`src/rtl/display_pkg.sv`:
```
// Shared types and constants for the two-digit display refresh stage.
// Converter state encoding, blank code, default refresh divider, BCD adjust helper.
package display_pkg;

  typedef enum logic [1:0] {
    INACTIVO = 2'd0,
    DESPLAZA = 2'd1,
    FIN      = 2'd2
  } conv_estado_t;

  localparam logic [3:0] BLANK_BCD = 4'hF;
  localparam int DIV_10KHZ = 10000;

  function automatic logic [3:0] ajusta(
    input logic [3:0] d
  );
    return (d >= 4'd5) ? d + 4'd3 : d;
  endfunction

endpackage

```
`src/rtl/conversor_bin_bcd.sv`:
```
// Sequential double-dabble binary to two-digit BCD converter.
// Ports: clk, rst, valor/valido in, ocupado, unidades, decenas out.
module conversor_bin_bcd
  import display_pkg::*;
#(
  parameter int ANCHO = 4
) (
  input  logic             clk,
  input  logic             rst,
  input  logic [ANCHO-1:0] valor,
  input  logic             valido,
  output logic             ocupado,
  output logic [3:0]       unidades,
  output logic [3:0]       decenas
);

  localparam int SW = ANCHO + 8;

  conv_estado_t estado, estado_sig;

  logic [SW-1:0] sr;
  logic [SW-1:0] sr_aj;
  logic [2:0]    n;
  logic          ultimo;
  logic          cargar;
  logic          desplazar;
  logic          confirmar;

  assign ultimo = (n == 3'(ANCHO - 1));

  always_ff @(posedge clk or posedge rst) begin
    if (rst) estado <= INACTIVO;
    else     estado <= estado_sig;
  end

  always_comb begin
    estado_sig = estado;
    unique case (estado)
      INACTIVO: if (valido) estado_sig = DESPLAZA;
      DESPLAZA: if (ultimo) estado_sig = FIN;
      FIN:      estado_sig = INACTIVO;
      default:  estado_sig = INACTIVO;
    endcase
  end

  always_comb begin
    cargar    = (estado == INACTIVO) && valido;
    desplazar = (estado == DESPLAZA);
    confirmar = (estado == FIN);
  end

  // BCD nibbles sit just above the binary part of the register
  always_comb begin
    sr_aj = sr;
    sr_aj[ANCHO+3:ANCHO]   = ajusta(sr[ANCHO+3:ANCHO]);
    sr_aj[ANCHO+7:ANCHO+4] = ajusta(sr[ANCHO+7:ANCHO+4]);
  end

  always_ff @(posedge clk or posedge rst) begin
    if (rst) begin
      sr       <= '0;
      n        <= '0;
      ocupado  <= 1'b0;
      unidades <= 4'd0;
      decenas  <= 4'd0;
    end else begin
      if (cargar) begin
        sr      <= {8'd0, valor};
        n       <= 3'd0;
        ocupado <= 1'b1;
      end
      if (desplazar) begin
        sr <= {sr_aj[SW-2:0], 1'b0};
        n  <= n + 3'd1;
      end
      if (confirmar) begin
        unidades <= sr[ANCHO+3:ANCHO];
        decenas  <= sr[ANCHO+7:ANCHO+4];
        ocupado  <= 1'b0;
      end
    end
  end

endmodule

```
`src/rtl/refresco_display.sv`:
```
// Two-digit display refresh: prescaler, digit select flop, BCD digit mux.
// Ports: clk, rst, valor, valido in; ocupado, contador_actualizar, digito out.
// Optional macro REFRESCO_BLANK_CEROS_EN blanks a zero tens digit.
module refresco_display
  import display_pkg::*;
#(
  parameter int ANCHO = 4,
  parameter int DIV   = DIV_10KHZ
) (
  input  logic             clk,
  input  logic             rst,
  input  logic [ANCHO-1:0] valor,
  input  logic             valido,
  output logic             ocupado,
  output logic             contador_actualizar,
  output logic [3:0]       digito
);

  localparam int PW = (DIV > 1) ? $clog2(DIV) : 1;

  if (ANCHO < 1 || ANCHO > 6) begin : g_chk_ancho
    $error("refresco_display: ANCHO must be 1..6");
  end
  if (DIV < 2) begin : g_chk_div
    $error("refresco_display: DIV must be >= 2");
  end

  logic [PW-1:0] pre;
  logic          tick;
  logic [3:0]    unidades;
  logic [3:0]    decenas;

  assign tick = (pre == PW'(DIV - 1));

  always_ff @(posedge clk or posedge rst) begin
    if (rst) begin
      pre                 <= '0;
      contador_actualizar <= 1'b0;
    end else begin
      pre <= tick ? '0 : pre + 1'b1;
      if (tick) contador_actualizar <= ~contador_actualizar;
    end
  end

  conversor_bin_bcd #(
    .ANCHO(ANCHO)
  ) u_conv (
    .clk     (clk),
    .rst     (rst),
    .valor   (valor),
    .valido  (valido),
    .ocupado (ocupado),
    .unidades(unidades),
    .decenas (decenas)
  );

  always_comb begin
`ifdef REFRESCO_BLANK_CEROS_EN
    if (contador_actualizar)
      digito = (decenas == 4'd0) ? BLANK_BCD : decenas;
    else
      digito = unidades;
`else
    digito = contador_actualizar ? decenas : unidades;
`endif
  end

endmodule

```
`config.mk`:
```
export PLATFORM = ihp-sg13g2
export DESIGN_NAME = refresco_display
export DESIGN_NICKNAME = d
export VERILOG_FILES = /design/src/rtl/display_pkg.sv /design/src/rtl/conversor_bin_bcd.sv /design/src/rtl/refresco_display.sv
export SDC_FILE = /design/constraint.sdc
export NUM_CORES = 1
export LEC_CHECK = 0
export BUFFER_PORTS_ARGS = -buffer_cell sg13g2_buf_2
export CAP_MARGIN = 20
export CORE_AREA = 18 18 110 150
export CTS_BUF_LIST = sg13g2_buf_4 sg13g2_buf_8
export DETAILED_ROUTE_END_ITERATION = 12
export DIE_AREA = 0 0 128 168
export HOLD_SLACK_MARGIN = 0.12
export SYNTH_ARGS = -nofsm -noshare
export SYNTH_HDL_FRONTEND = slang
export SYNTH_SLANG_ARGS = --single-unit
```
`constraint.sdc`:
```
create_clock -name clk -period 1.7 [get_ports clk]
set_clock_uncertainty 0.15 [all_clocks]
set_input_delay 0.51 -clock clk [delete_from_list [all_inputs] [get_ports clk]]
set_output_delay 0.51 -clock clk [all_outputs]
set_load 0.05 [all_outputs]
```
==> run metrics, run 1 <==
Syn Std Cell Area=0.003458 mm²; Sw Share=0.2453; root buffer cell=buf_4; Starting Density=0.2935; Die ar.=0.02150 mm²; Routed wire per std cell=21.88 µm; post-CTS resize count=0; crit path capture=digito[3]; Hold WS=139.2 ps; pwr dens=727.9 mW/mm²; Metal4 wire length=77 µm; worst reg-to-reg setup slack=510 ps; post-CTS setup buffer count=0; final cycle utilization of the critical path=0.8845; Clk pwr share=0.154; Reg clk slew, reported paths=40 ps; total track usage=0.03362; antenna-violating nets left=0; # Taps=0; Setup TNS=0 ps; via/cell ratio=6.156; Internal=2.080 mW; dominant cell type by area after synthesis=dfrbpq_1; GR Overflow Total=0; vias after detailed routing=1342; Slew HR=0.9115; Data arrival, critical path=840 ps; kind of critical path=reg2out; Initial DRC Count=74; min cycle time layout=1504 ps; Power Total=2.756 mW; worst-path maximum fanout=6; max-fanout violation count=0; Final Hold Viols=0; post-synth cell types=26; clock latency on the worst-skew pair=220 ps; synthesized instance count=185; hold_buf cts=0; status=finished, final reports clean; share of layout cells above drive strength 1=0.1193; Yosys warnings=1; initial antenna violation count=0; flops & latches, synth=41; hpwl dp=3.502 mm; Fillers=788; Num CTS Buffers=9; r2r startpoint=pre[0]; crit start category=flip-flop; CP Capture Type=output port; Synth top area share=0.5808; clk buf depth=2; hold_sp=u_conv.unidades[3]; first-pass GRT wire length=7.948 mm; DRC=0; P_leak=512.0 nW; Metal3 routed WL=1.971 mm; reg2reg path depth=4; register share of total power=0.641; critical path required time=1040 ps; Port Buffers=12; Die X=128 µm; Die Span Y=168 µm; Detailed Routing Iterations Pass 1=4; Synth area leaders=dfrbpq_1 58%, mux2_1 6.8%, o21ai_1 5.2%, xnor2_1 4.2%, nand2_1 3.1%; # setup viols final=0; Antenna Cells=0; wl on Metal2=2.721 mm; Routed WL=4.769 mm; Final #Nets=220; Comb pwr share=0.205; Net Sw Power=676.2 µW; pin count of the biggest net entering global routing=9; average instance area after synthesis=18.69 µm²; worst hold path type=reg2reg; row cnt=34; Slew @ Worst Pin=221.8 ps; Main synth FF type=dfrbpq_1; Critical R2R Capture=pre[10]; Slew Limit Fails=0; vias in the first global route=1327; Sink Count=41; number of I/O pins=13; Area growth syn-to-layout=9.496%; Max Fclk=665.0 MHz; H-Tree Depth=3; RSZ-0062 raised after global routing=no; CTS tree=done; Syn Nets=192; Max VDD drop=3.497 mV; Seq/Total Area, Yosys=0.5808; Max Cap Viol=0; core area=0.01178 mm²; most common cell in the netlist=dfrbpq_1; top cells by instance count after synthesis=41 x dfrbpq_1, 20 x o21ai_1, 15 x nand2_1; start point of the critical path=contador_actualizar; GPL Wtd Cong=0.4721
[worst min path at each step]
stage	endpoint	slack, ps	cells after the start
finish	u_conv.unidades[3]	140	2
global placement	u_conv.unidades[3]	120	2
floorplan	u_conv.estado[1]	110	1
CTS	u_conv.unidades[3]	140	2
global route	pre[3]	150	1
detailed placement	u_conv.unidades[3]	130	2
[stage by stage]
| step | utilization | cells | worst slack [ps] | instance area [µm²] |
|---|---|---|---|---|
| floorplan | - | 185 | 117.8 | 3458 |
| global placement | 0.3071 | 202 | 360.3 | 3618 |
| detailed placement | 0.3071 | 202 | 347.1 | 3618 |
| CTS | 0.3214 | 218 | 161.2 | 3787 |
| global route | 0.3214 | 218 | 114.5 | 3787 |
| finish | 0.3214 | 218 | 196.3 | 3787 |
[state kept, by name, summed over array words and instances, names as in the netlist]
register	cells
u_conv.n	3
pre	14
u_conv.unidades	4
contador_actualizar	1
u_conv.sr	12
u_conv.estado	2
u_conv.ocupado	1
u_conv.decenas	4
[worst max-delay path, stage by stage, from the launching register on]
cell      delay (ps)
dfrbpq_1         280
mux2_1           200
buf_2            140
[logic make-up (layout without fill, tap and decap cells)]
kind of cell | after synthesis | count (layout) | synth area share
buf+inv | 17 | 50 | 0.03201
simple gates | 67 | 67 | 0.1705
xor+xnor | 12 | 12 | 0.05037
flops | 41 | 41 | 0.5808
compound gates | 35 | 35 | 0.09806
mux | 13 | 13 | 0.06821
[layout by cell type (no fill, tap or decap)]
master    instances
dfrbpq_1         41
o21ai_1          20
inv_1            17
nand2_1          15
buf_2            14
nor2_1           13
mux2_1           13
xnor2_1          10
nor2b_1           9
nand3_1           9
buf_4             9
buf_1             9
a21oi_1           7
a22oi_1           5
nand2b_1          4
nor3_1            3
or2_1             3
nand4_1           3
and2_1            2
and4_1            2
xor2_1            2
a21o_1            2
and3_1            1
nand3b_1          1
nor2_2            1
nor3_2            1
a221oi_1          1
buf_8             1
[power by group through the flow]
stage	combinational [mW]	sequential (mW)	clock, mW
detailed placement	0.568	1.78	0
floorplan	0.441	1.75	0
global route	0.625	1.79	0.478
global placement	0.554	1.78	0
finish	0.565	1.77	0.425
CTS	0.573	1.77	0.440
[metal layers]
metal / GRT usage / part of all wire
Metal4: 0 / 0.016
Metal2: 0.09073 / 0.57
Metal5: 0 / 0
Metal3: 0.04801 / 0.41
[layout make-up]
| class | count | area, µm² | area share |
|---|---|---|---|
| inverters | 10 | 54.43 | 0.01437 |
| multi-input cells | 127 | 1339 | 0.3536 |
| clock inverters | 7 | 38.10 | 0.01006 |
| repair buffers | 24 | 215.9 | 0.05702 |
| clock buffers | 9 | 130.6 | 0.03450 |
| flip-flops and latches | 41 | 2009 | 0.5304 |
Note: power is estimated with default switching activity, not from simulation.
==> run 2, diff against run 1 <==
Settings changed: CORE_AREA 18 18 110 150 to 18 18 94 126, DIE_AREA 0 0 128 168 to 0 0 112 144.
==> run 2 against run 1 <==
Setup slack gained 15 ps. Largest cell class unchanged. Worst hold slack lost 0.59 ps. Core utilization grew 15 points. Critical endpoint unchanged. Highest routed layer unchanged. First-iteration DRC count shrank 16%. Flip-flop and latch count is the same.
==> run metrics, run 2 (synthesis results as in run 1) <==
post-CTS setup buffer count=0 (unchanged); Num CTS Buffers=9 (unchanged); root buffer cell=buf_4; Port Buffers=12 (unchanged); RSZ-0062 raised after global routing=no; largest registers=pre: 14 flops, u_conv.sr: 12 flops; CP max stage delay=270 ps (about the same); Clk pwr share=0.153 (about the same); number of I/O pins=13 (unchanged); hold_buf cts=0 (unchanged); Sink Count=41 (unchanged); # setup viols final=0 (unchanged); via/cell ratio=5.922 (-3.8%); worst reg-to-reg setup slack=470 ps (-40 ps); hpwl dp=3.365 mm (-3.9%); Area growth syn-to-layout=9.129%; share of layout cells above drive strength 1=0.1050 (-0.01424); Max VDD drop=5.223 mV (+49%); vias in the first global route=1344 (+1.3%); Data arrival, critical path=830 ps (about the same); Fillers=489 (-38%); pwr dens=724.6 mW/mm² (-0.46%); Reg clk slew, reported paths=40 ps (about the same); most common cell after layout, fill and taps aside=dfrbpq_1; Setup TNS=0 ps (unchanged); Starting Density=0.4336 (+0.1401); Comb pwr share=0.205 (about the same); Detailed Routing Iterations Pass 1=4 (unchanged); H-Tree Depth=3 (unchanged); Metal3 routed WL=1.891 mm (-4.1%); Sw Share=0.2401 (-0.005266); Post-Place Cell Area=0.003605 mm² (-0.35%); Die Span Y=144 µm (-14%); Max Cap Viol=0 (unchanged); fin area=0.003774 mm² (-0.34%); clk buf depth=2 (unchanged); Die ar.=0.01613 mm² (-25%); critical path, cell by cell=mux2_1 > buf_2; Die X=112 µm (-13%); row cnt=28 (-18%); post-CTS resize count=0 (unchanged); Final #Nets=221 (+0.45%); Slew Limit Fails=0 (unchanged); max FFs per register=14 (unchanged); vias after detailed routing=1297 (-3.4%); GPL Wtd Cong=0.4636 (-1.8%); kind of critical path=reg2out; register share of total power=0.642 (about the same); Net Sw Power=656.5 µW (-2.9%); commonest non-fill, non-tap cells in the layout=41 x dfrbpq_1, 20 x o21ai_1, 17 x inv_1, 15 x nand2_1; clock latency on the worst-skew pair=220 ps (about the same); Internal=2.078 mW (about the same); Slew HR=0.9126 (+0.001094); top sig layer=Metal4; CTS tree=done; Final Worst Setup Slack=211.4 ps (+15.18 ps); CP max stage cell=dfrbpq_1; min cycle time layout=1489 ps (-15.18 ps); Initial DRC Count=62 (-16%); core area=0.007976 mm² (-32%); crit start category=flip-flop; worst-path maximum fanout=6 (unchanged); first-pass GRT wire length=7.912 mm (-0.45%); Final Hold Viols=0 (unchanged); CP Capture Type=output port; Antenna Cells=0 (unchanged); GR Overflow Total=0 (unchanged); # Taps=0 (unchanged); total track usage=0.04511 (+0.01149); P_leak=274.8 nW (-46%); Metal4 wire length=18 µm (-77%); worst hold path type=reg2reg; initial antenna violation count=0 (unchanged); status=finished, final reports clean; DRC=0 (unchanged); pin count of the biggest net entering global routing=9 (unchanged); final cycle utilization of the critical path=0.8756 (-0.008928); pre-CTS setup slack=371.3 ps (+24.19 ps); critical path required time=1040 ps (about the same); max-fanout violation count=0 (unchanged); largest reg by FF count=pre; final core utilization=0.4732 (+0.1518); antenna-violating nets left=0 (unchanged); Max Fclk=671.8 MHz (+1.0%); Slew @ Worst Pin=219.1 ps (-2.743 ps); Routed wire per std cell=20.66 µm (-5.5%); wl on Metal2=2.616 mm (-3.9%); Routed WL=4.525 mm (-5.1%)
[run 2: changes by cell type in the layout (fill, tap and decap cells not counted)]
cell   delta
buf_8     -1
buf_1     +4
buf_2     -2
[run 2: worst paths after layout]
path                            cells past startpoint           startpoint            end
worst min-delay path                                2         u_conv.sr[3]   u_conv.sr[3]
worst max register to register                      4               pre[0]        pre[10]
worst max-delay path                                2  contador_actualizar      digito[3]
max in group asynchronous                           3                  rst  u_conv.sr[11]
min in group asynchronous                           3                  rst         pre[6]
worst min register to register                      2         u_conv.sr[3]   u_conv.sr[3]
[run 2: area by class of cell]
type / count / area (µm²) / share of cell area
multi-input combinational: 127 / 1339 / 0.3548
inverter: 10 / 54.43 / 0.01442
sequential: 41 / 2009 / 0.5322
clock buffer: 9 / 130.6 / 0.03462
clock inverter: 7 / 38.10 / 0.01010
timing repair buffer: 25 / 203.2 / 0.05385
[run 2: per-layer routing]
metal | up-vias | global-route usage
Metal5 | - | 0
Metal4 | 0 | 0
Metal3 | 4 | 0.06494
Metal2 | 562 | 0.1214
Metal1 | 731 | -
[run 2: through the flow]
stage               hold slack, ps  power (mW)  cells
finish                       138.6       2.734    219
global route                 165.6       2.894    219
CTS                          142.0       2.763    219
detailed placement           129.3       2.340    203
global placement             123.7       2.328    203
floorplan                    110.1       2.190    185
[run 2: power groups by stage]
stage / clock network (mW) / registers (mW) / logic (mW)
2_1_floorplan: 0 / 1.75 / 0.441
3_3_place_gp: 0 / 1.78 / 0.553
3_5_place_dp: 0 / 1.78 / 0.564
4_1_cts: 0.434 / 1.76 / 0.568
5_1_grt: 0.478 / 1.79 / 0.630
6_report: 0.418 / 1.76 / 0.561
[run 2: critical path, delay by kind of cell, from the launching register on]
kind / cells / cell delay [ps]
DFF: 1 / 270
muxes: 1 / 200
buffers and inverters: 1 / 140
==> run 3, diff against run 2 <==
Settings changed: CORE_AREA 18 18 94 126 to 18 18 87 116, CTS_CLUSTER_DIAMETER set to 50, DIE_AREA 0 0 112 144 to 0 0 105 134, PLACE_DENSITY set to 0.74, RECOVER_POWER set to 100.
==> run 3 against run 2 <==
Maximum frequency is 3.9% lower. Setup slack worse by 60 ps. Largest cell class unchanged. Worst hold slack gained 1.4 ps. Clock power rose by 2%. Cell area down 0.58%. Sequential power about the same.
==> run metrics, run 3 (synthesis results as in run 1) <==
post-CTS setup buffer count=0 (unchanged); largest registers=pre: 14 flops, u_conv.sr: 12 flops; Reg clk slew, reported paths=40 ps (about the same); Routed WL=4.860 mm (+7.4%); CTS tree=done; pin count of the biggest net entering global routing=9 (unchanged); critical path required time=1040 ps (about the same); Max Fclk=645.7 MHz (-3.9%); post-CTS resize count=0 (unchanged); H-Tree Depth=3 (unchanged); Setup TNS=0 ps (unchanged); Power Total=2.740 mW (+0.20%); kind of critical path=reg2out; core area=0.006486 mm² (-19%); Max VDD drop=5.780 mV (+11%); Final #Nets=221 (unchanged); pwr dens=730.2 mW/mm² (+0.78%); GR Overflow Total=0 (unchanged); initial antenna violation count=0 (unchanged); root buffer cell=buf_4; status=finished, final reports clean; worst hold path type=reg2reg; commonest non-fill, non-tap cells in the layout=41 x dfrbpq_1, 20 x o21ai_1, 19 x buf_1, 17 x inv_1, 15 x nand2_1; largest reg by FF count=pre; RSZ-0062 raised after global routing=no; total track usage=0.05471 (+0.009599); Die X=105 µm (-6.3%); via/cell ratio=6.288 (+6.2%); number of I/O pins=13 (unchanged); hold_buf cts=0 (unchanged); CP Buf/Inv Count=1 (unchanged); CP max stage delay=280 ps (about the same); share of layout cells above drive strength 1=0.06849 (-0.03653); Port Buffers=12 (unchanged); crit start category=flip-flop; Data arrival, critical path=890 ps (+60 ps); Metal3 routed WL=1.965 mm (+3.9%); vias after detailed routing=1377 (+6.2%); Metal4 wire length=67 µm (+270%); Post-Place Cell Area=0.003623 mm² (+0.50%); Slew @ Worst Pin=285.1 ps (+66.03 ps); critical path, cell by cell=mux2_1 > buf_1; min cycle time layout=1549 ps (+60.05 ps); DRC=0 (unchanged); Die ar.=0.01407 mm² (-13%); # setup viols final=0 (unchanged); Detailed Routing Iterations Pass 1=4 (unchanged); antenna-violating nets left=0 (unchanged); CP max stage cell=dfrbpq_1; Sink Count=41 (unchanged); vias in the first global route=1333 (-0.82%); P_leak=189.5 nW (-31%); fin area=0.003752 mm² (-0.58%); clk buf depth=2 (unchanged); Routed wire per std cell=22.19 µm (+7.4%); Starting Density=0.5331 (+0.09957); Num CTS Buffers=9 (unchanged); CP top delay family=flip-flops; Slew HR=0.8863 (-0.02633); most common cell after layout, fill and taps aside=dfrbpq_1; Die Span Y=134 µm (-6.9%); Final Hold Viols=0 (unchanged); max-fanout violation count=0 (unchanged); worst-path maximum fanout=6 (unchanged); first-pass GRT wire length=8.236 mm (+4.1%); max FFs per register=14 (unchanged); clock latency on the worst-skew pair=230 ps (about the same); hpwl dp=3.694 mm (+9.8%); wl on Metal2=2.827 mm (+8.1%); GPL Wtd Cong=0.4722 (+1.9%); final cycle utilization of the critical path=0.9109 (+0.03532); Slew Limit Fails=0 (unchanged); # Taps=0 (unchanged); Initial DRC Count=133 (+110%); Antenna Cells=0 (unchanged); Max Cap Viol=0 (unchanged); Area growth syn-to-layout=8.500%; row cnt=25 (-11%); CP Capture Type=output port
## run 3: final timing paths
check,depth (start not counted),slack (ps),startpoint,end
max in group asynchronous,4,480,rst,u_conv.sr[9]
min in group asynchronous,2,450,rst,pre[1]
min,2,140,u_conv.sr[3],u_conv.sr[3]
min reg2reg,2,140,u_conv.sr[3],u_conv.sr[3]
max,2,150,contador_actualizar,digito[3]
max reg2reg,4,440,pre[0],pre[10]
## run 3: final cells by class
type                    instances  area (µm²)
clock buffers                   9       130.6
clock inverters                 7       38.10
fillers                       339        2734
inverters                      10       54.43
multi-input cells             127        1328
flip-flops and latches         41        2009
repair buffers                 25       192.3
## run 3: power by group
group	internal, mW	switching (mW)
sequential	1.63	0.122
clock	0.207	0.219
combinational	0.228	0.332
## run 3: worst register-to-register path, delay by kind of cell, from the launching register on
kind	cells	stage delay, ps
mux	1	150
simple gates	3	600
flops	1	240
## run 3: per-stage QoR
| step | hold slack [ps] | instances | setup WS, ps | util |
|---|---|---|---|---|
| after floorplan | 110.1 | 185 | 117.8 | - |
| after global placement | 117.8 | 203 | 379.8 | 0.5586 |
| after detailed placement | 126.5 | 203 | 334.8 | 0.5586 |
| after CTS | 138.6 | 219 | 172.0 | 0.5846 |
| after global routing | 158.9 | 219 | 92.30 | 0.5785 |
| final | 140.0 | 219 | 151.4 | 0.5785 |
## run 3: per-layer routing
layer   vias to the layer above  global-route usage  part of all wire
Metal3                       14             0.07378              0.40
Metal2                      631              0.1552              0.58
Metal4                        0                   0             0.014
Metal5                        -                   0                 0
Metal1                      732                   -                 -
